[src/rtl/dmem_arbiter.sv]
// Two-port round-robin arbiter and sequencer for the single-port data memory.
// Port 0 is the core load/store path, port 1 is the loader; core_stall freezes the PC.
//
// state  | meaning
// IDLE   | arbitrate; on grant latch request and raise the strobe for the next cycle
// ACCESS | memory strobe asserted for this single cycle; load latency counter
// WAIT   | count down memory latency; capture read data when counter reaches 0
// RESP   | one-cycle ack to the granted port
module dmem_arbiter #(
    parameter int DATA_W     = 32,
    parameter int DM_ADDRESS = 9,
    parameter int LATENCY    = 1
) (
    input  logic                  clk,
    input  logic                  reset,
    input  logic                  req0,
    input  logic                  we0,
    input  logic [DM_ADDRESS-1:0] addr0,
    input  logic [DATA_W-1:0]     wdata0,
    output logic                  ack0,
    output logic [DATA_W-1:0]     rdata0,
    input  logic                  req1,
    input  logic                  we1,
    input  logic [DM_ADDRESS-1:0] addr1,
    input  logic [DATA_W-1:0]     wdata1,
    output logic                  ack1,
    output logic [DATA_W-1:0]     rdata1,
    output logic                  core_stall,
    output logic                  mem_read,
    output logic                  mem_write,
    output logic [DM_ADDRESS-1:0] mem_addr,
    output logic [DATA_W-1:0]     mem_wdata,
    input  logic [DATA_W-1:0]     mem_rdata
);

    typedef enum logic [1:0] {
        IDLE   = 2'd0,
        ACCESS = 2'd1,
        WAIT   = 2'd2,
        RESP   = 2'd3
    } state_t;

    localparam logic [2:0] CNT_LOAD = 3'(LATENCY - 1);

    state_t                state, state_nxt;
    logic                  last_gnt, last_gnt_nxt;
    logic                  id, id_nxt;
    logic                  we_q, we_nxt;
    logic [2:0]            cnt, cnt_nxt;
    logic [DM_ADDRESS-1:0] addr_nxt;
    logic [DATA_W-1:0]     wdata_nxt;
    logic                  read_nxt, write_nxt;
    logic                  ack0_nxt, ack1_nxt;
    logic [DATA_W-1:0]     rdata0_nxt, rdata1_nxt;
    logic                  gnt1;
    logic                  we_sel;

    assign core_stall = req0 & ~ack0;

    always_ff @(posedge clk) begin
        if (!reset) begin
            state     <= IDLE;
            last_gnt  <= 1'b1;
            id        <= 1'b0;
            we_q      <= 1'b0;
            cnt       <= 3'd0;
            mem_addr  <= '0;
            mem_wdata <= '0;
            mem_read  <= 1'b0;
            mem_write <= 1'b0;
            ack0      <= 1'b0;
            ack1      <= 1'b0;
            rdata0    <= '0;
            rdata1    <= '0;
        end else begin
            state     <= state_nxt;
            last_gnt  <= last_gnt_nxt;
            id        <= id_nxt;
            we_q      <= we_nxt;
            cnt       <= cnt_nxt;
            mem_addr  <= addr_nxt;
            mem_wdata <= wdata_nxt;
            mem_read  <= read_nxt;
            mem_write <= write_nxt;
            ack0      <= ack0_nxt;
            ack1      <= ack1_nxt;
            rdata0    <= rdata0_nxt;
            rdata1    <= rdata1_nxt;
        end
    end

    always_comb begin
        state_nxt    = state;
        last_gnt_nxt = last_gnt;
        id_nxt       = id;
        we_nxt       = we_q;
        cnt_nxt      = cnt;
        addr_nxt     = mem_addr;
        wdata_nxt    = mem_wdata;
        read_nxt     = 1'b0;
        write_nxt    = 1'b0;
        ack0_nxt     = 1'b0;
        ack1_nxt     = 1'b0;
        rdata0_nxt   = rdata0;
        rdata1_nxt   = rdata1;
        // Port 1 wins if it is alone, or if both request and port 0 was served last.
        gnt1         = req1 & (~req0 | ~last_gnt);
        we_sel       = gnt1 ? we1 : we0;

        case (state)
            IDLE: begin
                if (req0 | req1) begin
                    id_nxt       = gnt1;
                    last_gnt_nxt = gnt1;
                    we_nxt       = we_sel;
                    addr_nxt     = gnt1 ? addr1 : addr0;
                    wdata_nxt    = gnt1 ? wdata1 : wdata0;
                    read_nxt     = ~we_sel;
                    write_nxt    = we_sel;
                    state_nxt    = ACCESS;
                end
            end
            ACCESS: begin
                cnt_nxt   = CNT_LOAD;
                state_nxt = WAIT;
            end
            WAIT: begin
                if (cnt == 3'd0) begin
                    if (!we_q) begin
                        if (id) rdata1_nxt = mem_rdata;
                        else    rdata0_nxt = mem_rdata;
                    end
                    ack0_nxt  = ~id;
                    ack1_nxt  = id;
                    state_nxt = RESP;
                end else begin
                    cnt_nxt = cnt - 3'd1;
                end
            end
            RESP: begin
                state_nxt = IDLE;
            end
            default: begin
                state_nxt = IDLE;
            end
        endcase
    end

endmodule

[config.mk]
export PLATFORM = ihp-sg13g2
export DESIGN_NAME = dmem_arbiter
export DESIGN_NICKNAME = d
export VERILOG_FILES = /design/src/rtl/dmem_arbiter.sv
export SDC_FILE = /design/constraint.sdc
export NUM_CORES = 1
export LEC_CHECK = 0
export ABC_AREA = 1
export BUFFER_PORTS_ARGS = -buffer_cell sg13g2_buf_1
export CAP_MARGIN = 25
export CORE_MARGIN = 25
export CORE_UTILIZATION = 43
export CTS_CLUSTER_DIAMETER = 80
export DETAILED_ROUTE_END_ITERATION = 10
export PLACE_DENSITY = 0.66
export SYNTH_ARGS = -nofsm -noshare
export SYNTH_HDL_FRONTEND = slang
export SYNTH_SLANG_ARGS = --single-unit
[constraint.sdc]
create_clock -name clk -period 1.6 [get_ports clk]
set_clock_uncertainty 0.2 [all_clocks]
set_input_delay 0.08 -clock clk [delete_from_list [all_inputs] [get_ports clk]]
set_output_delay 0.08 -clock clk [all_outputs]
set_load 0.01 [all_outputs]
* Yosys cells after proc, flatten, opt, wreduce, memory -nomap -nowiden *
Index checks and enable logic that the tools add are counted.
W data, S select, Z words.

storage, ports and cells
  flip-flop bits (word level) = 117
  word-level logic and storage cells = 48

operators by class
  $add $sub $neg = 1
  equality and inequality tests = 6
  mux-type cells = 8
  bitwise gates (word level) = 10
  reduce and logical (&&, ||, !) cells = 10

operators with widths
  cell                   count
  $mux W32               1
  $mux W9                1
  $pmux W2 S4            1
  $reduce_and A4 Y1      2
  $ne A2 B2 Y1 const B   3
  $not A1 Y1             6
  $pmux W3 S2            1
  $reduce_and A2 Y1      3
  $reduce_and A3 Y1      2
  $eq A2 B2 Y1 const B   2
  $mux W2                2
  $logic_not A3 Y1       1
  $mux W3                1
  $sub A3 B1 Y3 const B  1
  $and A1 B1 Y1          2
  $eq A2 B1 Y1 const B   1
  $logic_not A2 Y1       1
  $or A1 B1 Y1           2
  $reduce_bool A2 Y1     1
  $mux W1                1

* Longest topological paths before layout *
  word-level depth = 5
  depth in mapped cells = 8
  depth with buffers taken out = 6

* Worst setup path before layout *
Ideal clock, no wire load.

  path kind = register to register
  start = reg cnt[0]
  end = reg rdata0[22]
  setup time = 0.119 ns
  data arrival time = 0.828 ns
  required time = 1.281 ns
  slack = 0.453 ns
  stages on the path, launching flop included = 8
  buffers on the path = 1
  clock period less this slack = 1.147 ns
  path through = dfrbpq_1 nor2_2 nand2_2 nor3_2 nand2_2 buf_8 nand2b_2 nor2b_2

on the way
  cells in the longest elaborated chain, start to end = 2

ends and longest elaborated chain
  what                         RTL line  text
  start: declaration           49        logic [2:0] cnt, cnt_nxt;
  start signal: assignment     80        cnt <= cnt_nxt;
  $logic_not A3 Y1             128       if (cnt == 3'd0) begin
  $reduce_and A4 Y1 (no line)  -
  end signal: assignment       87        rdata0 <= rdata0_nxt;
  end: declaration             21        output logic [DATA_W-1:0] rdata0,

Every way passes these cells.
A chain may end at the register's enable or synchronous reset.

* Final worst setup path *
  start = reg cnt[0]
  end = reg rdata0[26]

The elaborated chain is that of the path after synthesis.

==> flow_summary.json <==
{
  "status": "finished with violations",
  "violations": "max-fanout violations",
  "crit_path_start_kind": "flip-flop",
  "setup_viol": 0,
  "fin_setup_tns_ps": 0,
  "multi_input_area_um2": 4530,
  "io_pins": 230,
  "synthTopCellsByArea": "dfrbpq_1 51%, nand2_1 9.7%, nand2b_2 7.8%",
  "globalRouteTotalUtil_pct": 9.48,
  "antennaDiodeCount": 0,
  "synth_cells": 669,
  "drv_fanout": 1,
  "synth-seq-area-share_pct": 51.0,
  "cts_setup_buffers": 0,
  "crit_slowest_cell": "buf_1",
  "synth.top_cell.area_share_pct": 51.0,
  "dr.pass1.iters": 4,
  "area_growth_pct": 53.2,
  "yosys.area.top_type": "dfrbpq_1",
  "cts_tree": "built",
  "nets": 1339,
  "detailed_place_hpwl_um": 22200,
  "path_clk_slew_ps": 20,
  "vias": 6301,
  "max_freq_mhz": 702,
  "die-area_um2": 44800,
  "hold_depth": 4,
  "fp.dieH_um": 212,
  "grt-ovfl-total": 0,
  "die_x_um": 212,
  "rows": 42,
  "synth.most_common_cell": "nand2_1",
  "setup.worst_path.class": "reg2reg",
  "nFillCells": 1203,
  "max-vdd-ir-drop_mv": 7.44,
  "detail-route-antenna-nets": 0,
  "root_buffer": "buf_8",
  "fin_crit_sh_pct": 89.1,
  "ff2ff_setup_slack_ps": 170,
  "grt_pass1_wl_um": 48200,
  "power.density_nw_per_um2": 561,
  "slew_violations": 0,
  "cts-buffers-inserted": 49,
  "critPathCaptureType": "flip-flop",
  "whs_ps": 65.5,
  "first_global_vias": 6786,
  "yosys_warnings": 1,
  "yosys-top-cells-count": "150 x nand2_1, 117 x dfrbpq_1, 67 x nand3_1",
  "rsz0062_at_grt": "false",
  "drc": 0,
  "power.leakage_nw": 671,
  "wl_per_cell_um": 25.7,
  "avgSynthCellArea_um2": 16.8,
  "port_buffers": 229,
  "drt_iter0_drc": 361,
  "cts_htree_levels": 5,
  "synth_seq_cells": 117,
  "finalCriticalPeriod_ps": 1430,
  "path_max_fanout": 8,
  "reg2reg_depth": 8,
  "initial_core_util_pct": 44.0,
  "cts_buffer_depth": 3,
  "drive_above_1_share_pct": 15.5,
  "ys_types": 24,
  "routabilityCongestion": 0.606,
  "viasPerCell": 5.13,
  "regArea_um2": 5730,
  "cpMostUsedCell": "buf_1",
  "critPathRequiredTime_ps": 1650,
  "hp-class": "in2reg",
  "maxCapViolations": 0,
  "path_depth": 8,
  "cts.sinks": 117,
  "antenna_found_initial": 0,
  "hold_viol": 0,
  "slowest_delay_ps": 220,
  "critPathBufInv": 2,
  "tightest_slew_ps": 244,
  "arrival_ps": 1480,
  "crit_family": "simple AND/OR/NAND/NOR gates",
  "crit_path_cell_trace": "nor2_2, nand2_2, nor3_2, buf_1, buf_1, nand3_1, nand2_1, nor2b_2",
  "nWellTaps": 0,
  "drt-total-wl_um": 31600,
  "grt_max_degree": 17,
  "core_um2": 25500,
  "synthFlopType": "dfrbpq_1",
  "clkLatencyLatePin_ps": 360,
  "max_slew_margin_pct": 90.3,
  "synthesis.area_um2": 11200
}
## path summary, 6_finish.rpt
kind / startpoint / end
worst max-delay path: cnt[0]$_SDFFE_PN0P_ / rdata0[26]$_SDFFE_PN0P_
worst min-delay path: wdata1[11] / mem_wdata[11]$_SDFFE_PN0P_
worst max register to register: cnt[0]$_SDFFE_PN0P_ / rdata0[26]$_SDFFE_PN0P_
worst min register to register: state[0]$_SDFFE_PN0P_ / state[0]$_SDFFE_PN0P_
## registers in the layout, indices dropped and copies added, names as in the netlist
| signal | flops |
|---|---|
| id | 1 |
| ack0 | 1 |
| we_q | 1 |
| mem_wdata | 32 |
| mem_read | 1 |
| last_gnt | 1 |
| rdata1 | 32 |
| cnt | 3 |
| state | 2 |
| mem_addr | 9 |
| ack1 | 1 |
| mem_write | 1 |
| rdata0 | 32 |
## worst min-delay path, cell delays in order
cell and delay (ps):
dlygate4sd3_1 360, buf_1 70, nand2_1 40, a22oi_1 50
## cells by family after synthesis
| logic type | Yosys count | share of synthesized area (%) |
|---|---|---|
| simple gates | 368 | 32.3 |
| buf+inv | 91 | 8.58 |
| compound gates | 92 | 8.05 |
| flops | 117 | 51.0 |
| other cells | 1 | 0.0646 |
## power by group
part           total (W)  internal [W]  switching [W]
clock            0.00414       0.00298        0.00117
sequential       0.00437       0.00428      0.0000839
combinational    0.00115      0.000578       0.000573
## metrics by stage
step           power, W  util, %  instances  setup WS [ps]  cell area [µm²]
4_1_cts         0.00968     67.4       1228            155            17200
2_1_floorplan   0.00500        -        785            453            12100
3_3_place_gp    0.00532     53.5       1046            202            13700
5_1_grt         0.00999     67.4       1228           23.4            17200
3_5_place_dp    0.00533     53.5       1046            153            13700
6_report        0.00966     67.4       1228            175            17200
## repair_timing
item / 4_1_cts / 5_1_grt
hold buffers: 122 / 0
hold endpoints to repair: 117 / 0
gates resized for setup: 0 / 0
## cells in the final DEF, fill, tap and decap left out, types with 3 or more instances in the layout
| cell | count |
|---|---|
| nor2_1 | 6 |
| nand3_1 | 67 |
| buf_16 | 16 |
| nor2b_1 | 8 |
| nand2_1 | 150 |
| a21oi_1 | 47 |
| nand2b_1 | 6 |
| inv_2 | 4 |
| nand2_2 | 4 |
| buf_1 | 303 |
| buf_8 | 34 |
| nor2b_2 | 61 |
| dlygate4sd3_1 | 122 |
| tiehi | 117 |
| o21ai_1 | 6 |
| nand2b_2 | 60 |
| a22oi_1 | 39 |
| buf_4 | 3 |
| dfrbpq_1 | 117 |
| inv_1 | 46 |
| buf_2 | 5 |
## routing by layer
metal   vias up  GRT usage [%]  wire (µm)
Metal1     3255              -          -
Metal2     2843           22.3      15800
Metal3      199           15.6      14400
Metal4        4          0.811       1480
Metal5        -              0          4
## layout make-up
| type | instances | share of cell area, % |
|---|---|---|
| timing repair buffer | 434 | 25.0 |
| tie | 117 | 4.93 |
| sequential | 117 | 33.3 |
| multi-input combinational | 460 | 26.3 |
| clock inverter | 11 | 0.348 |
| clock buffer | 49 | 8.74 |
| inverter | 40 | 1.34 |
(Power assumes the default switching activity.)
